[config.mk]
export PLATFORM = asap7
export DESIGN_NAME = piso_tx
export DESIGN_NICKNAME = d
export VERILOG_FILES = /design/src/rtl/piso_tx.sv
export SDC_FILE = /design/constraint.sdc
export NUM_CORES = 1
export LEC_CHECK = 0
export BUFFER_PORTS_ARGS = -buffer_cell BUFx4_ASAP7_75t_R
export CORE_MARGIN = 2
export CORE_UTILIZATION = 59
export CORNER = WC
export DETAILED_ROUTE_END_ITERATION = 8
export HOLD_SLACK_MARGIN = 2.0
export PLACE_DENSITY_LB_ADDON = 0.12
export SYNTH_ARGS = -nofsm -noshare
export SYNTH_HDL_FRONTEND = slang
export SYNTH_SLANG_ARGS = --single-unit
[constraint.sdc]
# times in ps, capacitances in fF
create_clock -name clk -period 519 [get_ports clk]
set_clock_uncertainty 10 [all_clocks]
set_input_delay 77.85 -clock clk [delete_from_list [all_inputs] [get_ports clk]]
set_output_delay 77.85 -clock clk [all_outputs]
set_load 1 [all_outputs]
[src/rtl/piso_tx.sv]
// piso_tx -- parallel-in serial-out transmitter feeding the siso shift chain.
//   Accepts a WIDTH-bit word on a valid/ready handshake, shifts it out one bit
//   per clock on sout, then idles GAP cycles (sout=0) so framing is recoverable.
// Ports:
//   clk        rising-edge clock
//   rst        synchronous reset, active-high
//   in_data    parallel word, sampled only on accept
//   in_valid   producer offers in_data
//   in_ready   block can accept (accept = in_valid & in_ready at posedge clk)
//   sout       serial data to siso d
//   sout_valid sout carries a payload bit
//   busy       registered SHIFT/GAP indication, aligned with sout
//   done       one-cycle pulse coincident with the last payload bit
module piso_tx #(
   parameter int unsigned WIDTH     = 4,
   parameter int unsigned GAP       = 1,
   parameter int unsigned LSB_FIRST = 0
) (
   input  logic             clk,
   input  logic             rst,
   input  logic [WIDTH-1:0] in_data,
   input  logic             in_valid,
   output logic             in_ready,
   output logic             sout,
   output logic             sout_valid,
   output logic             busy,
   output logic             done
);

   localparam int unsigned    CW       = $clog2(WIDTH);
   localparam logic [CW-1:0]  CNT_LOAD = CW'(WIDTH - 1);
   localparam logic [3:0]     GAP_LOAD = (GAP > 0) ? 4'(GAP - 1) : 4'd0;

   typedef enum logic [1:0] {
      ST_IDLE,
      ST_SHIFT,
      ST_GAP
   } state_t;

   state_t           state, state_n;
   logic [WIDTH-1:0] shreg, shreg_n;
   logic [CW-1:0]    bit_cnt, bit_cnt_n;
   logic [3:0]       gap_cnt, gap_cnt_n;
   logic             sout_n, sout_valid_n, done_n;
   logic             last_bit, accept, cur_bit;

   assign last_bit = (state == ST_SHIFT) && (bit_cnt == '0);
   // With GAP=0 the next word is taken during the last shift cycle so the
   // serial stream has no bubble between words.
   assign in_ready = !rst && ((state == ST_IDLE) || ((GAP == 0) && last_bit));
   assign accept   = in_valid && in_ready;
   assign cur_bit  = (LSB_FIRST != 0) ? shreg[0] : shreg[WIDTH-1];

   always_comb begin
      state_n      = state;
      shreg_n      = shreg;
      bit_cnt_n    = bit_cnt;
      gap_cnt_n    = gap_cnt;
      sout_n       = 1'b0;
      sout_valid_n = 1'b0;
      done_n       = 1'b0;
      case (state)
         ST_IDLE: begin
            if (accept) begin
               state_n   = ST_SHIFT;
               shreg_n   = in_data;
               bit_cnt_n = CNT_LOAD;
            end
         end
         ST_SHIFT: begin
            sout_n       = cur_bit;
            sout_valid_n = 1'b1;
            shreg_n      = (LSB_FIRST != 0) ? (shreg >> 1) : (shreg << 1);
            bit_cnt_n    = bit_cnt - 1'b1;
            if (last_bit) begin
               done_n = 1'b1;
               if (GAP > 0) begin
                  state_n   = ST_GAP;
                  gap_cnt_n = GAP_LOAD;
                  bit_cnt_n = '0;
               end else if (accept) begin
                  shreg_n   = in_data;
                  bit_cnt_n = CNT_LOAD;
               end else begin
                  state_n   = ST_IDLE;
                  bit_cnt_n = '0;
               end
            end
         end
         ST_GAP: begin
            if (gap_cnt == '0) begin
               state_n = ST_IDLE;
            end else begin
               gap_cnt_n = gap_cnt - 1'b1;
            end
         end
         default: begin
            state_n = ST_IDLE;
         end
      endcase
   end

   always_ff @(posedge clk) begin
      if (rst) begin
         state      <= ST_IDLE;
         shreg      <= '0;
         bit_cnt    <= '0;
         gap_cnt    <= '0;
         sout       <= 1'b0;
         sout_valid <= 1'b0;
         busy       <= 1'b0;
         done       <= 1'b0;
      end else begin
         state      <= state_n;
         shreg      <= shreg_n;
         bit_cnt    <= bit_cnt_n;
         gap_cnt    <= gap_cnt_n;
         sout       <= sout_n;
         sout_valid <= sout_valid_n;
         // busy reflects the state that produced the current sout, so it
         // stays aligned with the serial output rather than the FSM.
         busy       <= (state != ST_IDLE);
         done       <= done_n;
      end
   end

endmodule

==> results.py, run 1 <==
metrics = {
    "status": {
        "status": "finished clean",
    },
    "floorplan": {
        "fp.dieW_um": 8.39,
        "core_region_area_um2": 17.5,
        "die_h_um": 8.39,
        "start_util": 0.649,
        "io_pins": 12,
        "rows": 15,
        "die_area_um2": 70.3,
    },
    "worst_hold_path": {
        "worstHoldStart": "rst",
        "hold_path_class": "primary input to flip-flop",
        "whs_path_depth": 2,
        "min_to": "bit_cnt[0]",
    },
    "clock_tree": {
        "cts_setup_buffers": 0,
        "cts_tree": "built",
        "clkSlewWorstSetupHoldPaths_ps": 46,
        "clock_sinks": 16,
        "cts_made_buffers": 3,
        "post_cts_resized": 0,
        "clock_latency_ps": 65,
        "htreeDepth": 1,
        "cts_buffer_depth": 2,
        "clock-root-buffer": "BUFx2",
        "holdBufCountCts": 0,
    },
    "route": {
        "drc": 0,
        "wl_um": 186,
        "wl_m2_um": 74,
        "vias_per_cell": 6.03,
        "dr.pass1.iters": 2,
        "ant_nets": 0,
        "wl_m4_um": 22,
        "highest_layer": "M5",
        "drt_iter0_markers": 49,
        "vias": 796,
        "m3_length_um": 83,
        "wl_per_cell_um": 1.41,
    },
    "sta": {
        "finalSetupViolations": 0,
        "finalCriticalPeriod_ps": 396,
        "relSlewSlack": 0.558,
        "tightestPinTransition_ps": 142,
        "whs_ps": 37.9,
        "fin_crit_sh": 0.763,
        "finalMaxSlewViolations": 0,
        "finalHoldViolations": 0,
        "fmax_mhz": 2530,
        "setup_tns_ps": 0,
        "grt_setup_unrepaired": "false",
    },
    "critical_path": {
        "timing.rr.start": "state[1]",
        "cp-start-kind": "flip-flop",
        "crit_chain": "BUFx2 -> AND3x1 -> BUFx4",
        "r2r_slack_ps": 152,
        "critical_path_class": "flip-flop to output port",
        "crit_arrival_ps": 308,
        "cp_max_fo": 13,
        "crit_path_end_kind": "output port",
        "crit_slowest_cell": "DFFHQNx1",
        "slowest_delay_ps": 92,
        "crit_buf_inv": 2,
        "crit_required_ps": 431,
        "worstReg2RegEnd": "gap_cnt[3]",
        "r2r_cells": 4,
        "critPathLaunch": "state[0]",
        "cp_top_family": "buffers and inverters",
    },
    "placement": {
        "gp_congestion": 0.502,
        "hpwl_um": 144,
        "port_buffers": 11,
    },
    "finish": {
        "fin_nets": 110,
        "syn_to_final_growth_pct": 19.1,
        "drive_above_1_share": 0.373,
        "antenna-diode-count": 0,
    },
    "synth": {
        "yosysUniqueCellTypes": 24,
        "syn-cell-area_um2": 11.4,
        "avgSynthCellArea_um2": 0.128,
        "syn-num-nets": 96,
        "syn_inst": 89,
        "yosys_warnings": 1,
        "ys_ff_latch": 16,
        "synth-seq-area-share": 0.411,
    },
    "global_route": {
        "grt_pass1_vias": 709,
        "grt_overflow": 0,
        "grt_usage": 0.0355,
        "grt_max_degree": 14,
        "grt_pass1_wl_um": 323,
    },
    "pwr": {
        "ir_worst_vdd_mv": 1.54,
        "p_leak_nw": 161,
        "powerDensity_nw_per_um2": 4690,
    },
    "job": {
        "cap_violations": 0,
    },
}
-- sequential cells by signal, summed over array words and instances (netlist names) --
signal,flops
shreg,4
gap_cnt,4
bit_cnt,2
done,1
sout_valid,1
state,2
busy,1
sout,1
-- worst reg2reg max path, stage by stage (launching register included) --
cell,delay (ps)
DFFHQNx1,121
INVx1,82
AND5x1,66
OR4x1,59
INVx1,15
-- logic make-up after synthesis --
group,Yosys count,share of synthesized area
AND/OR/NAND/NOR,30,0.263
flip-flops,16,0.411
AO/OA/AOI/OAI,23,0.226
buffers and inverters,19,0.0860
XOR/XNOR,1,0.0141
-- where the power goes --
| group | switching (W) | internal (W) |
|---|---|---|
| registers | 0.00000148 | 0.0000315 |
| logic | 0.00000662 | 0.00000722 |
| clock network | 0.00000905 | 0.00000737 |
-- worst max path at each step --
stage	endpoint	slack, ps	depth (start not counted)
after floorplan	gap_cnt[2]	186	4
after global placement	gap_cnt[3]	165	4
after detailed placement	gap_cnt[3]	156	4
after CTS	in_ready	125	3
after global routing	in_ready	113	3
final	in_ready	123	3
-- layout make-up --
type,instances,area [um^2]
well taps,30,0.875
clock buffers,4,0.335
inverters,15,0.671
multi-input cells,54,5.72
flip-flops and latches,16,4.67
fillers,89,3.97
repair buffers,13,1.27
-- cell usage after synthesis --
master    count  share of area
DFFHQNx1     16           0.41
INVx2         1         0.0051
NAND2x1       4          0.031
INVx1        14          0.054
BUFx2         3          0.019
OR4x2         2          0.021
AND3x1        2          0.015
AOI211x1      3          0.046
AND2x2        2          0.015
OR5x1         1          0.010
BUFx3         1         0.0077
AND5x1        1          0.010
NOR3x1        1          0.014
AO21x1        4          0.031
XNOR2x2       1          0.014
OR3x1         6          0.046
OA21x2       12           0.11
OR4x1         3          0.027
OA211x2       1          0.010
AND4x2        1          0.010
AOI21x1       3          0.031
AND4x1        3          0.027
NOR2x1        3          0.023
NAND2x2       1          0.013
-- routing by layer --
metal / global-route usage / up-vias
M7: 0 / -
M6: 0 / 0
M5: 0.0150 / 0
M4: 0.0171 / 7
M3: 0.0582 / 49
M2: 0.0851 / 407
M1: - / 333
-- placed cells by master, fill, tap and decap left out, types with 4 or more instances in the layout --
cell      netlist  routed
AO21x1          4       4
BUFx2           3       5
BUFx4           0      11
DFFHQNx1       16      16
INVx1          14      14
NAND2x1         4       4
OA21x2         12      12
OR3x1           6       6
-- through the flow --
stage                     std cells   util   power, W  cell area (um^2)  worst slack [ps]
after detailed placement        128  0.754  0.0000482              13.2               156
after CTS                       132  0.773  0.0000636              13.5               125
final                           132  0.773  0.0000635              13.5               123
after floorplan                  89      -  0.0000450              11.4               186
after global routing            132  0.773  0.0000652              13.5               113
after global placement          128  0.754  0.0000480              13.2               165
No activity file was read; power rests on OpenSTA's default activity.
==> inputs of run 2 (changes only) <==
- CORE_UTILIZATION: 59 -> 50
- clock period: 519 -> 360 ps (I/O delays scaled with it)
==> run 2 against run 1 <==
Compared with the run above: sequential share of layout area is 0.83 points lower; cell area grew 2.5%; hold slack worse by 21 ps; combinational power increased by 49%; routed wire length unchanged; utilization is 13 points lower; register-to-register slack got worse by 130 ps; setup slack worse by 110 ps; count of clock-buffer cells in the layout shrank 1; largest cell class unchanged; sequential power up 44%.
==> results.py, run 2 (synthesis results as in run 1) <==
metrics = {
    "floorplan": {
        "rows": 17,
        "start_util": 0.527,
        "io_pins": 12,
        "fp.dieW_um": 8.77,
        "core_region_area_um2": 21.6,
        "die_area_um2": 76.8,
        "die_h_um": 8.77,
    },
    "pwr": {
        "p_clk_frac": 0.213,
        "switchingPower_w": 0.0000234,
        "p_leak_nw": 166,
        "ir_worst_vdd_mv": 2.27,
        "combPwrFrac": 0.241,
        "p_int_w": 0.0000632,
        "powerDensity_nw_per_um2": 6260,
        "p_seq_frac": 0.546,
        "switching_share": 0.270,
    },
    "finish": {
        "layout_common_cells": "DFFHQNx1, INVx1, OA21x2",
        "fin_nets": 114,
        "syn_to_final_growth_pct": 22.1,
        "final_common_cell": "DFFHQNx1",
        "reg_top3": "gap_cnt: 4 flops, shreg: 4 flops",
        "antenna-diode-count": 0,
        "drive_above_1_share": 0.390,
    },
    "critical_path": {
        "r2r_slack_ps": 24,
        "critPathLaunch": "state[0]",
        "cp-start-kind": "flip-flop",
        "timing.rr.start": "gap_cnt[1]",
        "worstSetupEndpoint": "in_ready",
        "critical_path_class": "flip-flop to output port",
        "worstReg2RegEnd": "gap_cnt[2]",
        "crit_path_end_kind": "output port",
        "crit_arrival_ps": 282,
        "crit_required_ps": 296,
        "cp_max_fo": 13,
        "r2r_cells": 4,
    },
    "clock_tree": {
        "clock_latency_ps": 63,
        "holdBufCountCts": 0,
        "clock_sinks": 16,
        "cts_buffer_depth": 2,
        "clkSlewWorstSetupHoldPaths_ps": 41,
        "clock-root-buffer": "BUFx2",
        "cts_tree": "built",
        "cts_made_buffers": 3,
        "htreeDepth": 1,
    },
    "placement": {
        "place_ws_ps": 22.7,
        "hpwl_um": 145,
        "gp_congestion": 0.494,
        "port_buffers": 11,
    },
    "sta": {
        "fin_crit_sh": 0.962,
        "tightestPinTransition_ps": 66.7,
        "setup_tns_ps": 0,
        "finalMaxSlewViolations": 0,
        "setup_slack_ps": 13.5,
        "finalCriticalPeriod_ps": 346,
        "fmax_mhz": 2890,
        "grt_setup_unrepaired": "false",
        "finalHoldViolations": 0,
        "relSlewSlack": 0.792,
        "finalSetupViolations": 0,
    },
    "job": {
        "cap_violations": 0,
    },
    "global_route": {
        "grt_pass1_wl_um": 312,
        "grt_use_m4": 0.0143,
        "grt_pass1_vias": 747,
        "grt_use_m3": 0.0545,
        "m2_usage": 0.0698,
        "grt_max_degree": 14,
        "grt_usage": 0.0307,
        "grt_overflow": 0,
        "gr-max-usage-layer": "M2",
    },
    "worst_hold_path": {
        "hold_path_class": "primary input to flip-flop",
    },
    "route": {
        "ant_nets": 0,
        "vias_per_cell": 5.83,
        "drt_iter0_markers": 22,
        "drc": 0,
        "wl_um": 186,
        "vias": 811,
        "wl_per_cell_um": 1.34,
        "dr.pass1.iters": 3,
    },
    "status": {
        "status": "finished clean",
    },
}
run 2: worst min path at each step:
stage,from,end,slack [ps],depth (start not counted)
global route,rst,bit_cnt[0],15,2
floorplan,rst,gap_cnt[2],70,2
detailed placement,gap_cnt[3],gap_cnt[3],80,2
global placement,gap_cnt[3],gap_cnt[3],81,2
CTS,rst,bit_cnt[0],17,2
finish,rst,bit_cnt[0],17,2
run 2: timing repair:
action | 4_1_cts | 5_1_grt
endpoints found under the setup margin | 1 | 1
endpoints found under the hold margin | 0 | 0
gates resized for setup | 1 | 1
setup buffers | 0 | 0
run 2: power groups by stage:
| stage | Combinational, W | Sequential [W] | Clock, W |
|---|---|---|---|
| 2_1_floorplan | 0.0000157 | 0.0000491 | 0 |
| 3_3_place_gp | 0.0000206 | 0.0000490 | 0 |
| 3_5_place_dp | 0.0000207 | 0.0000491 | 0 |
| 4_1_cts | 0.0000209 | 0.0000474 | 0.0000187 |
| 5_1_grt | 0.0000219 | 0.0000476 | 0.0000201 |
| 6_report | 0.0000209 | 0.0000475 | 0.0000185 |
run 2: metrics by stage:
step	cells	utilization	power, W	area [um^2]	hold slack [ps]
after global routing	139	0.643	0.0000896	13.9	15.4
after CTS	139	0.642	0.0000870	13.8	16.6
after global placement	136	0.631	0.0000697	13.6	80.7
final	139	0.643	0.0000868	13.9	17.2
after floorplan	89	-	0.0000648	11.4	69.6
after detailed placement	136	0.631	0.0000698	13.6	80.3
run 2: per-layer routing:
layer / wire, um / share of wire / vias up
M1: - / - / 340
M2: 78 / 0.42 / 426
M3: 84 / 0.45 / 37
M4: 18 / 0.097 / 8
M5: 5 / 0.027 / 0
M6: 0 / 0 / 0
M7: 0 / 0 / -
run 2: area by class of cell:
| type | count | area (um^2) |
|---|---|---|
| inverter | 15 | 0.671 |
| sequential | 16 | 4.67 |
| tap | 34 | 0.991 |
| fill | 121 | 7.70 |
| timing repair buffer | 17 | 1.60 |
| multi-input combinational | 54 | 5.72 |
| clock buffer | 3 | 0.219 |
run 2: worst max-delay path, cell delays in order, from the launching register on:
cell and delay [ps]:
DFFHQNx1 95, BUFx4f 48, AND3x1 41, BUFx4 35
==> inputs of run 3 (changes only) <==
- BUFFER_PORTS_ARGS: -buffer_cell BUFx4_ASAP7_75t_R -> -buffer_cell BUFx2_ASAP7_75t_R
- CORE_UTILIZATION: 50 -> 55
- clock period: 360 -> 370 ps (I/O delays scaled with it)
==> run 3 against run 2 <==
Compared with the run above: power shrank 3.9%; count of clock-buffer cells in the layout is the same; cell count shrank 2.9%; critical path type unchanged; clock power is essentially flat; routed wire length shrank 4.3%; critical path depth is the same; setup slack gained 10 ps; global-route usage grew 0.33 points; highest routed layer unchanged; flip-flop and latch count is the same; die area shrank 5.0%; combinational power shrank 9.6%; sequential power shrank 3%.
==> results.py, run 3 (synthesis results as in run 1) <==
metrics = {
    "route": {
        "vias_per_cell": 6.04,
        "vias": 816,
        "drt_iter0_markers": 25,
        "dr.pass1.iters": 2,
        "wl_per_cell_um": 1.32,
        "ant_nets": 0,
        "drc": 0,
        "wl_um": 178,
    },
    "finish": {
        "fin_nets": 112,
        "syn_to_final_growth_pct": 17.2,
        "drive_above_1_share": 0.379,
        "antenna-diode-count": 0,
        "reg_top3": "gap_cnt: 4 flops, shreg: 4 flops",
        "final_common_cell": "BUFx2",
        "fin_cells": 135,
        "layout_common_cells": "BUFx2, DFFHQNx1, INVx1",
    },
    "sta": {
        "finalHoldViolations": 0,
        "relSlewSlack": 0.570,
        "grt_setup_unrepaired": "false",
        "finalMaxSlewViolations": 0,
        "fmax_mhz": 2890,
        "fin_crit_sh": 0.936,
        "finalCriticalPeriod_ps": 346,
        "finalSetupViolations": 0,
        "tightestPinTransition_ps": 138,
        "setup_tns_ps": 0,
    },
    "floorplan": {
        "io_pins": 12,
        "fp.dieW_um": 8.54,
        "rows": 16,
        "die_area_um2": 73.0,
        "die_h_um": 8.54,
        "start_util": 0.587,
        "core_region_area_um2": 19.4,
    },
    "clock_tree": {
        "cts_tree": "built",
        "clock_latency_ps": 63,
        "clock-root-buffer": "BUFx2",
        "cts_buffer_depth": 2,
        "clkSlewWorstSetupHoldPaths_ps": 42,
        "clock_sinks": 16,
        "holdBufCountCts": 0,
        "cts_made_buffers": 3,
        "htreeDepth": 1,
    },
    "critical_path": {
        "timing.rr.start": "gap_cnt[0]",
        "crit_arrival_ps": 281,
        "crit_required_ps": 305,
        "cp_max_fo": 13,
        "critical_path_class": "flip-flop to output port",
        "worstReg2RegEnd": "gap_cnt[2]",
        "r2r_slack_ps": 26,
        "crit_path_end_kind": "output port",
        "r2r_cells": 4,
        "cp-start-kind": "flip-flop",
    },
    "placement": {
        "gp_congestion": 0.499,
        "port_buffers": 11,
        "hpwl_um": 138,
        "placedCellCount": 132,
    },
    "global_route": {
        "m2_usage": 0.0698,
        "grt_use_m4": 0.0186,
        "gr-max-usage-layer": "M2",
        "grt_pass1_vias": 768,
        "grt_usage": 0.0340,
        "grt_pass1_wl_um": 310,
        "grt_max_degree": 14,
        "grt_use_m3": 0.0604,
        "grt_overflow": 0,
    },
    "status": {
        "status": "finished clean",
    },
    "pwr": {
        "p_leak_nw": 151,
        "powerDensity_nw_per_um2": 6270,
        "ir_worst_vdd_mv": 1.98,
        "total_power_w": 0.0000834,
    },
    "worst_hold_path": {
        "whs_path_depth": 2,
        "hold_path_class": "primary input to flip-flop",
        "worstHoldStart": "rst",
        "min_to": "bit_cnt[0]",
    },
    "job": {
        "cap_violations": 0,
    },
}
## run 3: metal layers
| metal | share of wire | wire, um | vias up |
|---|---|---|---|
| M1 | - | - | 336 |
| M2 | 0.40 | 71 | 430 |
| M3 | 0.43 | 76 | 43 |
| M4 | 0.11 | 19 | 7 |
| M5 | 0.051 | 9 | 0 |
| M6 | 0 | 0 | 0 |
| M7 | 0 | 0 | - |
## run 3: worst max path at each step
stage,start,endpoint,slack (ps),depth (start not counted)
after floorplan,gap_cnt[0],gap_cnt[2],37,4
after global placement,gap_cnt[0],gap_cnt[2],32,4
after detailed placement,gap_cnt[0],gap_cnt[2],27,4
after CTS,state[0],in_ready,6,3
after global routing,state[0],in_ready,10,3
final,state[0],in_ready,24,3
## run 3: critical path: stages, from the launching register on
cell and delay (ps):
DFFHQNx1 92, BUFx3 52, AND3x1 44, BUFx2 28
## run 3: per-stage QoR
step                      worst slack [ps]  hold WS (ps)  utilization  instance area (um^2)
after floorplan                       36.8          71.1            -                  11.4
after global placement                32.0          80.8        0.675                  13.1
after detailed placement              27.3          80.3        0.675                  13.1
after CTS                             6.27          26.0        0.687                  13.3
after global routing                  10.3          25.8        0.688                  13.3
final                                 23.6          24.4        0.688                  13.3
## run 3: area by class of cell
| type | count | area [um^2] |
|---|---|---|
| fill | 104 | 6.05 |
| sequential | 16 | 4.67 |
| timing repair buffer | 15 | 1.11 |
| clock buffer | 3 | 0.219 |
| inverter | 15 | 0.671 |
| multi-input combinational | 54 | 5.72 |
| tap | 32 | 0.933 |
## run 3: power breakdown
group | internal (W) | switching, W | total [W] | leakage (nW)
Clock | 0.00000655 | 0.0000118 | 0.0000184 | 2.83
Sequential | 0.0000443 | 0.00000178 | 0.0000461 | 42.9
Combinational | 0.00000940 | 0.00000941 | 0.0000189 | 105
Total | 0.0000602 | 0.0000230 | 0.0000834 | 151
## run 3: repair_timing
action | in CTS | in global routing
setup buffers | 0 | 0
resized for setup | 0 | 1
hold endpoints to repair | 0 | 0
setup endpoints to repair | 0 | 1
